==> src/rtl/mc_ctrl_pkg.sv <==
// Shared types and constants for the multi-cycle MIPS control FSM.
// No logic; no latency.
// No flow control; constants only.
package mc_ctrl_pkg;

  typedef enum logic [3:0] {
    S_RESET    = 4'd0,
    S_FETCH    = 4'd1,
    S_DECODE   = 4'd2,
    S_MEM_ADDR = 4'd3,
    S_MEM_RD   = 4'd4,
    S_MEM_WB   = 4'd5,
    S_MEM_WR   = 4'd6,
    S_R_EXEC   = 4'd7,
    S_ALU_WB   = 4'd8,
    S_I_EXEC   = 4'd9,
    S_BRANCH   = 4'd10,
    S_JUMP     = 4'd11,
    S_JUMP_REG = 4'd12,
    S_TRAP     = 4'd13
  } state_t;

  // Opcodes
  localparam logic [5:0] OP_RTYPE = 6'h00;
  localparam logic [5:0] OP_BLTZ  = 6'h01;
  localparam logic [5:0] OP_J     = 6'h02;
  localparam logic [5:0] OP_JAL   = 6'h03;
  localparam logic [5:0] OP_BEQ   = 6'h04;
  localparam logic [5:0] OP_BNE   = 6'h05;
  localparam logic [5:0] OP_BLEZ  = 6'h06;
  localparam logic [5:0] OP_BGTZ  = 6'h07;
  localparam logic [5:0] OP_ADDI  = 6'h08;
  localparam logic [5:0] OP_ADDIU = 6'h09;
  localparam logic [5:0] OP_SLTI  = 6'h0a;
  localparam logic [5:0] OP_SLTIU = 6'h0b;
  localparam logic [5:0] OP_ANDI  = 6'h0c;
  localparam logic [5:0] OP_ORI   = 6'h0d;
  localparam logic [5:0] OP_LUI   = 6'h0f;
  localparam logic [5:0] OP_LW    = 6'h23;
  localparam logic [5:0] OP_SW    = 6'h2b;

  // R-type function codes
  localparam logic [5:0] FN_SLL  = 6'h00;
  localparam logic [5:0] FN_SRL  = 6'h02;
  localparam logic [5:0] FN_SRA  = 6'h03;
  localparam logic [5:0] FN_JR   = 6'h08;
  localparam logic [5:0] FN_JALR = 6'h09;
  localparam logic [5:0] FN_ADD  = 6'h20;
  localparam logic [5:0] FN_ADDU = 6'h21;
  localparam logic [5:0] FN_SUB  = 6'h22;
  localparam logic [5:0] FN_SUBU = 6'h23;
  localparam logic [5:0] FN_AND  = 6'h24;
  localparam logic [5:0] FN_OR   = 6'h25;
  localparam logic [5:0] FN_XOR  = 6'h26;
  localparam logic [5:0] FN_NOR  = 6'h27;
  localparam logic [5:0] FN_SLT  = 6'h2a;
  localparam logic [5:0] FN_SLTU = 6'h2b;

  // Mux select encodings
  localparam logic [1:0] SA_PC    = 2'b00;
  localparam logic [1:0] SA_REGA  = 2'b01;
  localparam logic [1:0] SA_SHAMT = 2'b10;

  localparam logic [1:0] SB_REGB   = 2'b00;
  localparam logic [1:0] SB_FOUR   = 2'b01;
  localparam logic [1:0] SB_IMM    = 2'b10;
  localparam logic [1:0] SB_IMM_SH = 2'b11;

  localparam logic [1:0] PCS_ALU    = 2'b00;
  localparam logic [1:0] PCS_ALUOUT = 2'b01;
  localparam logic [1:0] PCS_JUMP   = 2'b10;
  localparam logic [1:0] PCS_REGA   = 2'b11;

  localparam logic [1:0] MTR_MEM = 2'b00;
  localparam logic [1:0] MTR_ALU = 2'b01;
  localparam logic [1:0] MTR_PC  = 2'b10;

  localparam logic [1:0] RD_RT  = 2'b00;
  localparam logic [1:0] RD_RD  = 2'b01;
  localparam logic [1:0] RD_R31 = 2'b10;

  // ALUOp[2:0] operation codes
  localparam logic [2:0] AOP_ADD   = 3'b000;
  localparam logic [2:0] AOP_SUB   = 3'b001;
  localparam logic [2:0] AOP_FUNCT = 3'b010;
  localparam logic [2:0] AOP_OR    = 3'b011;
  localparam logic [2:0] AOP_AND   = 3'b100;
  localparam logic [2:0] AOP_SLT   = 3'b101;

  // Shifts take their A operand from the shamt field
  function automatic logic is_shift(input logic [5:0] fn);
    return (fn == FN_SLL) || (fn == FN_SRL) || (fn == FN_SRA);
  endfunction

  // R-type function codes the datapath actually implements
  function automatic logic funct_legal(input logic [5:0] fn);
    case (fn)
      FN_SLL, FN_SRL, FN_SRA, FN_JR, FN_JALR, FN_ADD, FN_ADDU, FN_SUB,
      FN_SUBU, FN_AND, FN_OR, FN_XOR, FN_NOR, FN_SLT, FN_SLTU: return 1'b1;
      default: return 1'b0;
    endcase
  endfunction

endpackage

==> src/rtl/mc_aluop_decode.sv <==
// ALU operation select from the current FSM state and latched opcode.
// Purely combinational, zero latency.
// No flow control.
module mc_aluop_decode
  import mc_ctrl_pkg::*;
(
  input  logic [5:0] OpCode,
  input  state_t     i_state,
  output logic [3:0] ALUOp
);

  // Bit 3 carries OpCode[0] only in states where the ALU result is consumed
  always_comb begin
    ALUOp = 4'b0000;
    case (i_state)
      S_MEM_ADDR: ALUOp = {OpCode[0], AOP_ADD};
      S_R_EXEC:   ALUOp = {OpCode[0], AOP_FUNCT};
      S_BRANCH:   ALUOp = {OpCode[0], AOP_SUB};
      S_I_EXEC: begin
        case (OpCode)
          OP_ANDI:          ALUOp = {OpCode[0], AOP_AND};
          OP_ORI:           ALUOp = {OpCode[0], AOP_OR};
          OP_SLTI, OP_SLTIU: ALUOp = {OpCode[0], AOP_SLT};
          default:          ALUOp = {OpCode[0], AOP_ADD};
        endcase
      end
      default: ALUOp = 4'b0000;
    endcase
  end

endmodule

==> src/rtl/multicycle_controller.sv <==
// Multi-cycle MIPS control FSM; MC_ILLEGAL_TRAP_EN adds a trap state and `trap` output.
// Moore outputs; 3-5 cycles per instruction plus one per memory wait cycle.
// Stalls in FETCH/MEM_RD/MEM_WR until mem_ready; mem_ready ignored elsewhere.
module multicycle_controller
  import mc_ctrl_pkg::*;
(
  input  logic       clk,
  input  logic       reset,
  input  logic [5:0] OpCode,
  input  logic [5:0] Funct,
  input  logic       mem_ready,
  output logic       PCWrite,
  output logic       PCWriteCond,
  output logic       IorD,
  output logic       MemRead,
  output logic       MemWrite,
  output logic       IRWrite,
  output logic       RegWrite,
  output logic       ExtOp,
  output logic       LuiOp,
  output logic [1:0] MemtoReg,
  output logic [1:0] RegDst,
  output logic [1:0] ALUSrcA,
  output logic [1:0] ALUSrcB,
  output logic [3:0] ALUOp,
  output logic [1:0] PCSource,
  output logic [2:0] Branch,
  output logic       instr_done
`ifdef MC_ILLEGAL_TRAP_EN
  ,
  output logic       trap
`endif
);

  state_t r_state;
  state_t w_next;

  // State register; reset forces RESET asynchronously
  always_ff @(posedge clk or negedge reset) begin
    if (!reset) r_state <= S_RESET;
    else        r_state <= w_next;
  end

  mc_aluop_decode u_aluop (
    .OpCode  (OpCode),
    .i_state (r_state),
    .ALUOp   (ALUOp)
  );

`ifdef MC_ILLEGAL_TRAP_EN
  assign trap = (r_state == S_TRAP);
`endif

  // Next-state and Moore control outputs
  always_comb begin
    w_next      = r_state;
    PCWrite     = 1'b0;
    PCWriteCond = 1'b0;
    IorD        = 1'b0;
    MemRead     = 1'b0;
    MemWrite    = 1'b0;
    IRWrite     = 1'b0;
    RegWrite    = 1'b0;
    ExtOp       = 1'b0;
    LuiOp       = 1'b0;
    MemtoReg    = MTR_MEM;
    RegDst      = RD_RT;
    ALUSrcA     = SA_PC;
    ALUSrcB     = SB_REGB;
    PCSource    = PCS_ALU;
    Branch      = 3'b000;
    case (r_state)
      S_RESET: w_next = S_FETCH;
      S_FETCH: begin
        MemRead = 1'b1;
        ALUSrcB = SB_FOUR;
        IRWrite = mem_ready;
        PCWrite = mem_ready;
        if (mem_ready) w_next = S_DECODE;
      end
      S_DECODE: begin
        ALUSrcB = SB_IMM_SH;
        case (OpCode)
          OP_LW, OP_SW: w_next = S_MEM_ADDR;
          OP_RTYPE: begin
            if (Funct == FN_JR || Funct == FN_JALR) w_next = S_JUMP_REG;
`ifdef MC_ILLEGAL_TRAP_EN
            else if (!funct_legal(Funct))           w_next = S_TRAP;
`endif
            else                                    w_next = S_R_EXEC;
          end
          OP_J, OP_JAL:                               w_next = S_JUMP;
          OP_BEQ, OP_BNE, OP_BLEZ, OP_BGTZ, OP_BLTZ:  w_next = S_BRANCH;
          OP_ADDI, OP_ADDIU, OP_ANDI, OP_ORI,
          OP_SLTI, OP_SLTIU, OP_LUI:                  w_next = S_I_EXEC;
`ifdef MC_ILLEGAL_TRAP_EN
          default: w_next = S_TRAP;
`else
          default: w_next = S_FETCH;
`endif
        endcase
      end
      S_MEM_ADDR: begin
        ALUSrcA = SA_REGA;
        ALUSrcB = SB_IMM;
        ExtOp   = 1'b1;
        w_next  = (OpCode == OP_SW) ? S_MEM_WR : S_MEM_RD;
      end
      S_MEM_RD: begin
        MemRead = 1'b1;
        IorD    = 1'b1;
        if (mem_ready) w_next = S_MEM_WB;
      end
      S_MEM_WB: begin
        RegWrite = 1'b1;
        w_next   = S_FETCH;
      end
      S_MEM_WR: begin
        MemWrite = 1'b1;
        IorD     = 1'b1;
        if (mem_ready) w_next = S_FETCH;
      end
      S_R_EXEC: begin
        ALUSrcA = is_shift(Funct) ? SA_SHAMT : SA_REGA;
        w_next  = S_ALU_WB;
      end
      S_ALU_WB: begin
        RegWrite = 1'b1;
        MemtoReg = MTR_ALU;
        // Opcode is held for the whole instruction, so it tells R vs I path
        RegDst   = (OpCode == OP_RTYPE) ? RD_RD : RD_RT;
        w_next   = S_FETCH;
      end
      S_I_EXEC: begin
        ALUSrcA = SA_REGA;
        ALUSrcB = SB_IMM;
        ExtOp   = !(OpCode == OP_ANDI || OpCode == OP_ORI);
        LuiOp   = (OpCode == OP_LUI);
        w_next  = S_ALU_WB;
      end
      S_BRANCH: begin
        ALUSrcA     = SA_REGA;
        PCWriteCond = 1'b1;
        PCSource    = PCS_ALUOUT;
        Branch      = OpCode[2:0];
        w_next      = S_FETCH;
      end
      S_JUMP: begin
        PCWrite  = 1'b1;
        PCSource = PCS_JUMP;
        if (OpCode == OP_JAL) begin
          RegWrite = 1'b1;
          RegDst   = RD_R31;
          MemtoReg = MTR_PC;
        end
        w_next = S_FETCH;
      end
      S_JUMP_REG: begin
        PCWrite  = 1'b1;
        PCSource = PCS_REGA;
        if (Funct == FN_JALR) begin
          RegWrite = 1'b1;
          RegDst   = RD_RD;
          MemtoReg = MTR_PC;
        end
        w_next = S_FETCH;
      end
      S_TRAP:  w_next = S_TRAP;
      default: w_next = S_RESET;
    endcase
    instr_done = (w_next == S_FETCH) && (r_state != S_RESET) && (r_state != S_FETCH);
  end

endmodule

==> config.mk <==
export PLATFORM = asap7
export DESIGN_NAME = multicycle_controller
export DESIGN_NICKNAME = d
export VERILOG_FILES = /design/src/rtl/mc_ctrl_pkg.sv /design/src/rtl/mc_aluop_decode.sv /design/src/rtl/multicycle_controller.sv
export SDC_FILE = /design/constraint.sdc
export NUM_CORES = 1
export LEC_CHECK = 0
export ABC_CLOCK_PERIOD_IN_PS = 620
export BUFFER_PORTS_ARGS = -buffer_cell BUFx2_ASAP7_75t_R
export CORE_MARGIN = 1
export CORE_UTILIZATION = 32
export CORNER = BC
export CTS_CLUSTER_SIZE = 8
export DETAILED_ROUTE_END_ITERATION = 12
export PLACE_DENSITY = 0.59
export SLEW_MARGIN = 40
export SYNTH_ARGS = -nofsm -noshare
export SYNTH_HDL_FRONTEND = slang
export SYNTH_SLANG_ARGS = --single-unit
export TNS_END_PERCENT = 5
==> constraint.sdc <==
# times in ps, capacitances in fF
create_clock -name clk -period 620 [get_ports clk]
set_input_delay 93 -clock clk [delete_from_list [all_inputs] [get_ports clk]]
set_output_delay 93 -clock clk [all_outputs]
set_load 5 [all_outputs]
==> out/qor.yml, run 1 <==
global_route:
  grt_pass1_wl_microns: 536
  grt_usage_pct: 5.32
  grt_pass1_vias: 1247
  grt_start_max_net_pins: 18
  overflow: 0
hold_path:
  min_path_type: "input pin to async pin"
power:
  seqPwrFrac_pct: 16.5
  comb_power_share_pct: 78.2
  power_switching_share_pct: 52.1
  power_leakage_nw: 10.9
  power.density_mw_per_mm2: 11100
  power_w: 0.000189
  intPower_w: 0.0000903
  pwr-share-clk_pct: 5.3
  p_switching_w: 0.0000984
  ir_drop_v: 0.00130
sta:
  hold_viol: 0
  rsz0062_at_grt: "false"
  slew_headroom_pct: 70.5
  fin_skew_ps: 0.911
  finalWorstPathRequiredPeriod_ps: 352
  tns_ps: 0
  drv_slew: 0
  max_freq_mhz: 2840
  timing.hold.ws_ps: 62.0
  fin_crit_sh_pct: 56.7
  worst_pin_slew_ps: 94.2
  setup_viol: 0
route:
  viasPerCell: 6.16
  drtIter0Drc: 23
  wl_per_cell_microns: 1.52
  wl_microns: 325
  wl_m2_microns: 112
  ant_nets: 0
  drc: 0
  dr.pass1.iters: 4
  wl_m3_microns: 164
  vias: 1319
  m4_length_microns: 28
critical_path:
  path_class: "flip-flop to output pin"
  cp-endpoint: "instr_done"
  crit_family: "simple AND/OR/NAND/NOR gates"
  critPathRequiredTime_ps: 527
  crit_fanout: 17
  critPathLaunch: "r_state[2]"
  cpPeakStageDelay_ps: 79
  r2r_end: "r_state[1]"
  r2r-start: "r_state[1]"
  rrSetupSlack_ps: 407
  end_kind: "output pin"
  crit_cells: 7
  slowest_stage: "DFFASRHQNx1"
  crit_chain: "INVx2 > OR4x1 > AO21x1 > AND4x2 > OR4x2 > NOR2x2 > BUFx2"
  reg2reg_depth: 5
  cp.arrival_ps: 259
  critPathBufInv: 2
  start_kind: "flip-flop"
yosys:
  synth_top_area_cell: "DFFASRHQNx1"
  yosys.area_share.xor_xnor_pct: 1.16
  synth-seq-cells: 4
  syn_area_per_cell_sq_um: 0.107
  ys_warn_count: 1
  synth_compound_area_share_pct: 22.3
  synth_area_sq_um: 13.8
  synth_comb_area_leader: "simple AND/OR/NAND/NOR gates"
  ys_top_cells_by_area: "DFFASRHQNx1 (11%), AO21x1 (8.9%), BUFx6f (7.4%), AND3x1 (7.0%), AND2x2 (5.1%)"
  yosysUniqueCellTypes: 35
  synthAdderAreaFrac_pct: 0
  synth-seq-area-share_pct: 11.0
  yosys.area_share.simple_pct: 48.3
  yosys.area.top_type_share_pct: 11.0
  syn-instance-count: 129
finish:
  top_register: "r_state"
  reg_top3: "r_state x4"
  mostFrequentLayoutCells: "BUFx2 (44), INVx1 (14), AO21x1 (14), AND3x1 (11)"
  syn2layout_area_growth_pct: 23.7
  largest_reg_flops: 4
  fin_util_pct: 40.3
  drive_gt1_share_pct: 50.0
  antenna_cells: 0
  final_common_cell: "BUFx2"
  fin_nets: 183
die:
  boundaryPins: 42
  start_util_pct: 32.6
  dieArea_sq_um: 73.4
  fp.dieH_microns: 8.57
  num_rows: 24
  die_x_microns: 8.57
  core_area_sq_um: 42.3
place:
  place.gp.congestion: 0.483
  hpwlAfterDp_microns: 274
  port_buffers: 41
clocking:
  cts.hold.buffers_added: 0
  cts_num_sinks: 4
  cts_tree: "built"
  cts_buffer_depth: 2
  post-cts-setup-buffer-count: 0
  cts_buffers: 3
  cts_resized: 0
  clk_pin_slew_ps: 7
  insertion_delay_ps: 25
  cts_max_level: 1
  cts_root_buffer: "BUFx2"
run:
  maxCapViolCount: 0
outcome:
  status: "complete, no violations"
-- Yosys cell counts (all sizes together) --
cell type,count
AO21,15
AO32,2
OA211,2
AOI21,2
TIEHI,1
AND5,3
DFFASRHQN,4
OR4,5
OR3,8
OAI21,3
INV,17
XOR2,1
OR2,5
NAND2,4
NAND3,1
NOR2,9
AND3,11
AND4,9
AND2,11
OA21,4
BUF,10
AO22,2
-- layout make-up --
| cell class | instances | area [sq um] |
|---|---|---|
| well taps | 48 | 1.40 |
| multi-input cells | 97 | 9.90 |
| flip-flops and latches | 4 | 1.52 |
| inverters | 17 | 0.860 |
| clock buffers | 3 | 0.219 |
| tie cells | 4 | 0.175 |
| fillers | 236 | 25.3 |
| repair buffers | 41 | 2.99 |
-- per-layer routing --
layer / share of wire, % / up-vias / GRT usage, %
M1: - / 524 / -
M2: 34 / 688 / 11.1
M3: 50 / 78 / 11.0
M4: 8.6 / 29 / 1.21
M5: 5.8 / 0 / 2.41
M6: 0 / 0 / 0
M7: 0 / - / 0
-- power by group through the flow --
| stage | Clock [W] | Combinational, W | Sequential (W) |
|---|---|---|---|
| after floorplan | 0 | 0.000147 | 0.0000189 |
| after global placement | 0 | 0.000148 | 0.0000315 |
| after detailed placement | 0 | 0.000148 | 0.0000314 |
| after CTS | 0.00000991 | 0.000149 | 0.0000313 |
| after global routing | 0.0000104 | 0.000153 | 0.0000320 |
| final | 0.00000991 | 0.000148 | 0.0000312 |
-- cells by family after synthesis --
logic type             Yosys count
flip-flops                       4
AND/OR/NAND/NOR                 66
XOR/XNOR                         1
buffers and inverters           27
other                            1
AO/OA/AOI/OAI                   30
-- worst min path at each step --
stage                 end  cells after the start
2_1_floorplan  r_state[2]                      2
3_3_place_gp   r_state[1]                      2
3_5_place_dp   r_state[1]                      2
4_1_cts        r_state[2]                      1
5_1_grt        r_state[2]                      1
6_report       r_state[3]                      1
-- metrics by stage --
step | std cells | instance area, sq um | worst slack (ps)
finish | 214 | 17.1 | 268
global route | 214 | 17.1 | 261
CTS | 214 | 17.1 | 269
detailed placement | 211 | 16.8 | 274
global placement | 211 | 16.8 | 275
floorplan | 132 | 13.9 | 301
-- worst reg2reg max path, delay by kind of cell (launching register included) --
kind	cells	stage delay [ps]
compound gates	1	10
buf+inv	1	39
flops	1	68
simple gates	3	80
(Power assumes the default switching activity.)
==> run 2, diff against run 1 <==
- ABC_AREA: default -> 1
- ABC_CLOCK_PERIOD_IN_PS: 620 -> 342
- PLACE_DENSITY: 0.59 -> 0.58
- clock period: 620 -> 342 ps (I/O delays scaled with it)
==> run 2 against run 1 <==
Effect of this change: count of clock-buffer cells in the layout unchanged; sequential share of layout area down 1.1 points; global-route usage shrank 0.13 points; non-clock buffer count did not move; clock power up 96%; cell area grew 14%; routed wire length increased by 0.31%; synthesized cell count increased by 15%; final cell count increased by 12%; largest power group unchanged.
==> out/qor.yml, run 2 <==
yosys:
  synth-seq-cells: 4  # unchanged
  synth.most_common_cell: "NAND2x1"
  yosysUniqueCellTypes: 28  # was 35
  yosys.area_share.xor_xnor_pct: 0  # was 1.16%
  syn-instance-count: 148  # was 129
  synth_top_area_cell: "NAND2x1"  # was DFFASRHQNx1
  syn_area_per_cell_sq_um: 0.103  # was 0.107 sq um
  ys_warn_count: 1  # unchanged
  synth-main-ff-cell: "DFFASRHQNx1"  # unchanged
  ys_top_cells_by_count: "NAND2x1 (25), NOR2x1 (24), INVx1 (19), AND2x2 (10), AO21x1 (9)"  # was AO21x1 (14), INVx1 (14), AND3x1 (11), AND2x2 (8), NOR2x1 (8)
  synthAdderAreaFrac_pct: 0  # unchanged
  synth_compound_area_share_pct: 14.8  # was 22.3%
  synth_area_sq_um: 15.3  # was 13.8 sq um
  yosys.area.top_type_share_pct: 14.3  # was 11.0%
  synth_comb_area_leader: "simple AND/OR/NAND/NOR gates"  # unchanged
  synth-seq-area-share_pct: 9.91  # was 11.0%
  yosys.area_share.simple_pct: 62.6  # was 48.3%
  ys_top_cells_by_area: "NAND2x1 (14%), NOR2x1 (14%), DFFASRHQNx1 (9.9%), NOR2x2 (7.6%), NOR3x1 (6.3%)"  # was DFFASRHQNx1 (11%), AO21x1 (8.9%), BUFx6f (7.4%), AND3x1 (7.0%), AND2x2 (5.1%)
  synthArstFlopShare_pct: 100  # unchanged
sta:
  fin_skew_ps: 1.11  # was 0.911 ps
  slew_headroom_pct: 78.5  # was 70.5%
  hold_viol: 0  # unchanged
  finalWorstPathRequiredPeriod_ps: 285
  fin_crit_sh_pct: 83.4
  worst_pin_slew_ps: 68.9  # was 94.2 ps
  drv_slew: 0  # unchanged
  rsz0062_at_grt: "false"  # unchanged
  max_freq_mhz: 3510
  setup_viol: 0  # unchanged
  timing.hold.ws_ps: 19.5  # was 62.0 ps
  tns_ps: 0  # unchanged
route:
  drc: 0  # unchanged
  m4_length_microns: 23  # was 28 microns
  ant_nets: 0  # unchanged
  dr.pass1.iters: 4  # unchanged
  wl_m3_microns: 154  # was 164 microns
  wl_m2_microns: 129  # was 112 microns
  viasPerCell: 5.03  # was 6.16
  wl_microns: 326  # was 325 microns
  vias: 1208  # was 1,319
  drtIter0Drc: 5  # was 23
  wl_per_cell_microns: 1.36  # was 1.52 microns
clocking:
  cts_tree: "built"  # unchanged
  insertion_delay_ps: 26  # was 25 ps
  cts_buffers: 3  # unchanged
  cts_buffer_depth: 2  # unchanged
  clk_pin_slew_ps: 8  # was 7 ps
  post-cts-setup-buffer-count: 0  # unchanged
  cts_root_buffer: "BUFx2"  # unchanged
  cts.hold.buffers_added: 0  # unchanged
  cts_num_sinks: 4  # unchanged
  cts_max_level: 1  # unchanged
  cts_resized: 0  # unchanged
hold_path:
  min_path_type: "input pin to async pin"  # unchanged
finish:
  fin_nets: 207  # was 183
  regArea_sq_um: 1.52  # unchanged
  top_register: "r_state"  # unchanged
  final_cells: 240  # was 214
  largest_reg_flops: 4  # unchanged
  reg_top3: "r_state x4"  # unchanged
  nFillCells: 273  # was 236
  multi_input_area_sq_um: 11.8  # was 9.90 sq um
  stdcell_area_sq_um: 19.5  # was 17.1 sq um
  mostFrequentLayoutCells: "BUFx2 (44), NAND2x1 (25), NOR2x1 (24), INVx1 (19), AND2x2 (10)"  # was BUFx2 (44), INVx1 (14), AO21x1 (14), AND3x1 (11)
  final_common_cell: "BUFx2"  # unchanged
  antenna_cells: 0  # unchanged
  syn2layout_area_growth_pct: 27.4  # was 23.7%
  drive_gt1_share_pct: 41.6  # was 50.0%
die:
  num_rows: 25  # was 24
  start_util_pct: 33.0  # was 32.6%
  core_area_sq_um: 46.3  # was 42.3 sq um
  die_x_microns: 8.91  # was 8.57 microns
  fp.dieH_microns: 8.91  # was 8.57 microns
  dieArea_sq_um: 79.4  # was 73.4 sq um
  boundaryPins: 42  # unchanged
critical_path:
  end_kind: "output pin"  # unchanged
  cp.arrival_ps: 234  # was 259 ps
  r2r-start: "r_state[3]"  # was r_state[1]
  r2r_end: "r_state[0]"  # was r_state[1]
  rrSetupSlack_ps: 156  # was 407 ps
  critPathRequiredTime_ps: 291  # was 527 ps
  cp-endpoint: "instr_done"  # unchanged
  path_class: "flip-flop to output pin"  # unchanged
  start_kind: "flip-flop"  # unchanged
  crit_fanout: 8  # was 17
  reg2reg_depth: 8  # was 5
  critPathLaunch: "r_state[3]"  # was r_state[2]
global_route:
  grt_start_max_net_pins: 9  # was 18
  grt_usage_pct: 5.19  # was 5.32%
  overflow: 0  # unchanged
  grt_pass1_wl_microns: 527  # was 536 microns
  grt_pass1_vias: 1232  # was 1,247
power:
  ir_drop_v: 0.00246  # was 0.00130 V
  power_leakage_nw: 11.6  # was 10.9 nW
  power.density_mw_per_mm2: 16400  # was 11,100 mW/mm^2
place:
  dp_cells: 237  # was 211
  place.gp.congestion: 0.522  # was 0.483
  placed_area_sq_um: 19.3  # was 16.8 sq um
  port_buffers: 41  # unchanged
  hpwlAfterDp_microns: 299  # was 274 microns
run:
  maxCapViolCount: 0  # unchanged
outcome:
  status: "complete, no violations"  # unchanged
## run 2: cell types whose count changed in the layout (fill, tap and decap cells not counted), moves of 5 or more
cell	change
NAND2x2	+5
NOR2x1	+16
INVx1	+5
NAND2x1	+21
AO21x1	-5
AND3x1	-7
NOR2x2	+7
OR3x1	-6
NOR3x1	+6
## run 2: layout make-up
| cell class | count | share of cell area, % |
|---|---|---|
| tap | 50 | 7.49 |
| inverter | 26 | 6.59 |
| timing repair buffer | 41 | 15.3 |
| multi-input combinational | 112 | 60.8 |
| sequential | 4 | 7.78 |
| clock buffer | 3 | 1.12 |
| tie | 4 | 0.898 |
## run 2: metal layers
metal | global-route usage [%] | part of all wire (%) | up-vias
M1 | - | - | 537
M2 | 10.8 | 40 | 591
M3 | 10.6 | 47 | 56
M4 | 1.21 | 7.1 | 24
M5 | 2.58 | 5.5 | 0
M6 | 0 | 0 | 0
M7 | 0 | 0 | -
## run 2: how the worst min path moves through the flow
stage | cells past startpoint | start | end
2_1_floorplan | 0 | reset | r_state[0]
3_3_place_gp | 1 | reset | r_state[0]
3_5_place_dp | 1 | reset | r_state[0]
4_1_cts | 1 | reset | r_state[1]
5_1_grt | 1 | reset | r_state[0]
6_report | 1 | reset | r_state[1]
## run 2: cell families (layout without fill, tap and decap cells)
| logic type | count (synthesis) | in the layout |
|---|---|---|
| AO/OA/AOI/OAI | 21 | 21 |
| buffers and inverters | 31 | 70 |
| flip-flops | 4 | 4 |
| other | 1 | 4 |
| AND/OR/NAND/NOR | 91 | 91 |
## run 2: report_power, final
group	switching (W)	internal, W	total [W]
clock network	0.00000783	0.0000116	0.0000194
logic	0.000164	0.0000899	0.000254
registers	0.0000209	0.0000256	0.0000465
total	0.000193	0.000127	0.000320
## run 2: metrics by stage
stage / utilization, % / power, W / setup WS [ps]
final: 42.1 / 0.000320 / 56.9
after global routing: 42.1 / 0.000332 / 50.7
after CTS: 42.1 / 0.000323 / 57.4
after detailed placement: 41.6 / 0.000303 / 86.6
after global placement: 41.6 / 0.000304 / 87.2
after floorplan: - / 0.000262 / 116
## run 2: worst max-delay path, stage by stage, from the launching register on
cell and delay [ps]:
DFFASRHQNx1 67, NAND2x1 38, NOR3x1 28, NOR2x2 12
NAND2x1 9, AOI21x1 13, NAND2x1 10, NOR3x1 8
BUFx2 20
==> run 3, diff against run 2 <==
- ABC_AREA: 1 -> 0
- ABC_CLOCK_PERIOD_IN_PS: 342 -> 300
- PLACE_DENSITY: 0.58 -> 0.59
- clock period: 342 -> 300 ps (I/O delays scaled with it)
==> run 3 against run 2 <==
Effect of this change: global-route usage increased by 0.34 points; total power increased by 25%; sequential power decreased by 11%; cell area decreased by 11%; clock skew decreased by 0.34 ps; setup slack got worse by 32 ps; first-iteration DRC count increased by 60%; utilization decreased by 0.96 points; die area decreased by 7.7%; critical path depth decreased by 1.
==> out/qor.yml, run 3 (synthesis gave the netlist of run 1 again) <==
route:
  drtIter0Drc: 8  # was 5
  wl_m3_microns: 164  # was 154 microns
  m4_length_microns: 27  # was 23 microns
  wl_microns: 337  # was 326 microns
  wl_per_cell_microns: 1.55  # was 1.36 microns
  vias: 1332  # was 1,208
  viasPerCell: 6.11  # was 5.03
  dr.pass1.iters: 2  # was 4
  wl_m2_microns: 126  # was 129 microns
  drc: 0  # unchanged
  ant_nets: 0  # unchanged
place:
  hpwlAfterDp_microns: 278  # was 299 microns
  port_buffers: 41  # unchanged
  place.gp.congestion: 0.487  # was 0.522
  place_ws_ps: 50.5  # was 86.6 ps
critical_path:
  cp.arrival_ps: 230  # was 234 ps
  path_class: "flip-flop to output pin"  # unchanged
  slowest_stage: "DFFASRHQNx1"  # unchanged
  critPathBufInv: 2  # was 1
  critPathRequiredTime_ps: 255  # was 291 ps
  crit_family: "simple AND/OR/NAND/NOR gates"  # unchanged
  cpPeakStageDelay_ps: 51  # was 67 ps
  crit_fanout: 8  # unchanged
  crit_chain: "BUFx3 > AND2x2 > AO32x1 > AO22x2 > OR4x2 > NOR2x2 > BUFx2"  # was NAND2x1 > NOR3x1 > NOR2x2 > NAND2x1 > AOI21x1 > NAND2x1 > NOR3x1 > BUFx2
  start_kind: "flip-flop"  # unchanged
  end_kind: "output pin"  # unchanged
clocking:
  post-cts-setup-buffer-count: 0  # unchanged
  insertion_delay_ps: 25  # was 26 ps
  cts_tree: "built"  # unchanged
  cts_resized: 0  # unchanged
  cts_buffers: 3  # unchanged
  cts.hold.buffers_added: 0  # unchanged
  cts_buffer_depth: 2  # unchanged
  clk_pin_slew_ps: 7  # was 8 ps
  cts_root_buffer: "BUFx2"  # unchanged
  cts_num_sinks: 4  # unchanged
  cts_max_level: 1  # unchanged
finish:
  top_register: "r_state"  # unchanged
  largest_reg_flops: 4  # unchanged
  reg_top3: "r_state x4"  # unchanged
  fin_nets: 187  # was 207
  antenna_cells: 0  # unchanged
  drive_gt1_share_pct: 51.2  # was 41.6%
  syn2layout_area_growth_pct: 26.2  # was 27.4%
  final_common_cell: "BUFx2"  # unchanged
  mostFrequentLayoutCells: "BUFx2 (44), INVx1 (14), AO21x1 (14), AND3x1 (11)"  # was BUFx2 (44), NAND2x1 (25), NOR2x1 (24), INVx1 (19), AND2x2 (10)
global_route:
  grt_pass1_wl_microns: 551  # was 527 microns
  grt_pass1_vias: 1256  # was 1,232
  grt_usage_pct: 5.53  # was 5.19%
  overflow: 0  # unchanged
  grt_start_max_net_pins: 14  # was 9
sta:
  setup_viol: 0  # unchanged
  fin_crit_sh_pct: 91.8
  hold_viol: 0  # unchanged
  setup_slack_ps: 24.7  # was 56.9 ps
  fin_skew_ps: 0.773  # was 1.11 ps
  drv_slew: 0  # unchanged
  worst_pin_slew_ps: 39.3  # was 68.9 ps
  finalWorstPathRequiredPeriod_ps: 275
  slew_headroom_pct: 87.7  # was 78.5%
  max_freq_mhz: 3630
  tns_ps: 0  # unchanged
  rsz0062_at_grt: "false"  # unchanged
die:
  die_x_microns: 8.57  # was 8.91 microns
  fp.dieH_microns: 8.57  # was 8.91 microns
  start_util_pct: 32.6  # was 33.0%
  dieArea_sq_um: 73.4  # was 79.4 sq um
  core_area_sq_um: 42.3  # was 46.3 sq um
  num_rows: 24  # was 25
  boundaryPins: 42  # unchanged
outcome:
  status: "complete, no violations"  # unchanged
run:
  maxCapViolCount: 0  # unchanged
power:
  power.density_mw_per_mm2: 23000  # was 16,400 mW/mm^2
  power_leakage_nw: 11.4  # was 11.6 nW
  ir_drop_v: 0.00304  # was 0.00246 V
hold_path:
  min_path_type: "input pin to async pin"  # unchanged
## run 3: cell types whose count changed in the layout (fill, tap and decap cells not counted), sizes merged, moves of 4 or more
cell	previous run	this run
AND3	4	11
NOR2	32	9
OR3	0	8
NOR3	7	0
AO21	9	15
BUF	44	48
AND4	1	9
NAND2	30	4
INV	26	17
## run 3: worst paths after layout
kind / slack, ps / depth (start not counted) / start / endpoint
min in group clk: 44 / 3 / OpCode[4] / r_state[1]
worst min-delay path: 14 / 1 / reset / r_state[3]
worst min register to register: 66 / 2 / r_state[0] / r_state[3]
max in group asynchronous: 276 / 1 / reset / r_state[2]
worst max-delay path: 25 / 7 / r_state[0] / instr_done
worst max register to register: 123 / 5 / r_state[2] / r_state[1]
## run 3: layout make-up
cell class                      instances  area, sq um
Clock buffer                            3        0.219
Fill cell                             270         24.9
Inverter                               17        0.860
Multi-Input combinational cell         97         9.90
Sequential cell                         4         1.52
Tap cell                               48         1.40
Tie cell                                4        0.175
Timing Repair Buffer                   45         3.34
## run 3: worst register-to-register path, stage delays in order (launching register included)
cell,delay [ps]
DFFASRHQNx1,51
BUFx3,28
AND2x4,22
AND5x1,32
OAI21x1,10
NAND3x1,19
## run 3: per-stage QoR
| step | total power (W) | std cells | instance area (sq um) | hold slack, ps | util (%) |
|---|---|---|---|---|---|
| after floorplan | 0.000342 | 132 | 13.9 | 28.1 | - |
| after global placement | 0.000382 | 215 | 17.2 | 41.9 | 40.6 |
| after detailed placement | 0.000382 | 215 | 17.2 | 42.3 | 40.6 |
| after CTS | 0.000403 | 218 | 17.4 | 14.4 | 41.1 |
| after global routing | 0.000415 | 218 | 17.4 | 13.6 | 41.1 |
| final | 0.000401 | 218 | 17.4 | 13.5 | 41.1 |
## run 3: power breakdown
part	internal (W)	leakage, nW	switching, W	total (W)
clock network	0.0000131	0.130	0.00000789	0.0000210
registers	0.0000302	0.438	0.0000112	0.0000414
logic	0.000151	10.8	0.000188	0.000339
total	0.000194	11.4	0.000207	0.000401
## run 3: per-layer routing
layer	track usage, %	part of all wire, %	vias to the layer above
M1	-	-	532
M2	11.7	37	690
M3	11.2	49	82
M4	1.48	8.0	26
M5	2.36	5.3	2
M6	0	0	0
M7	0	0	-
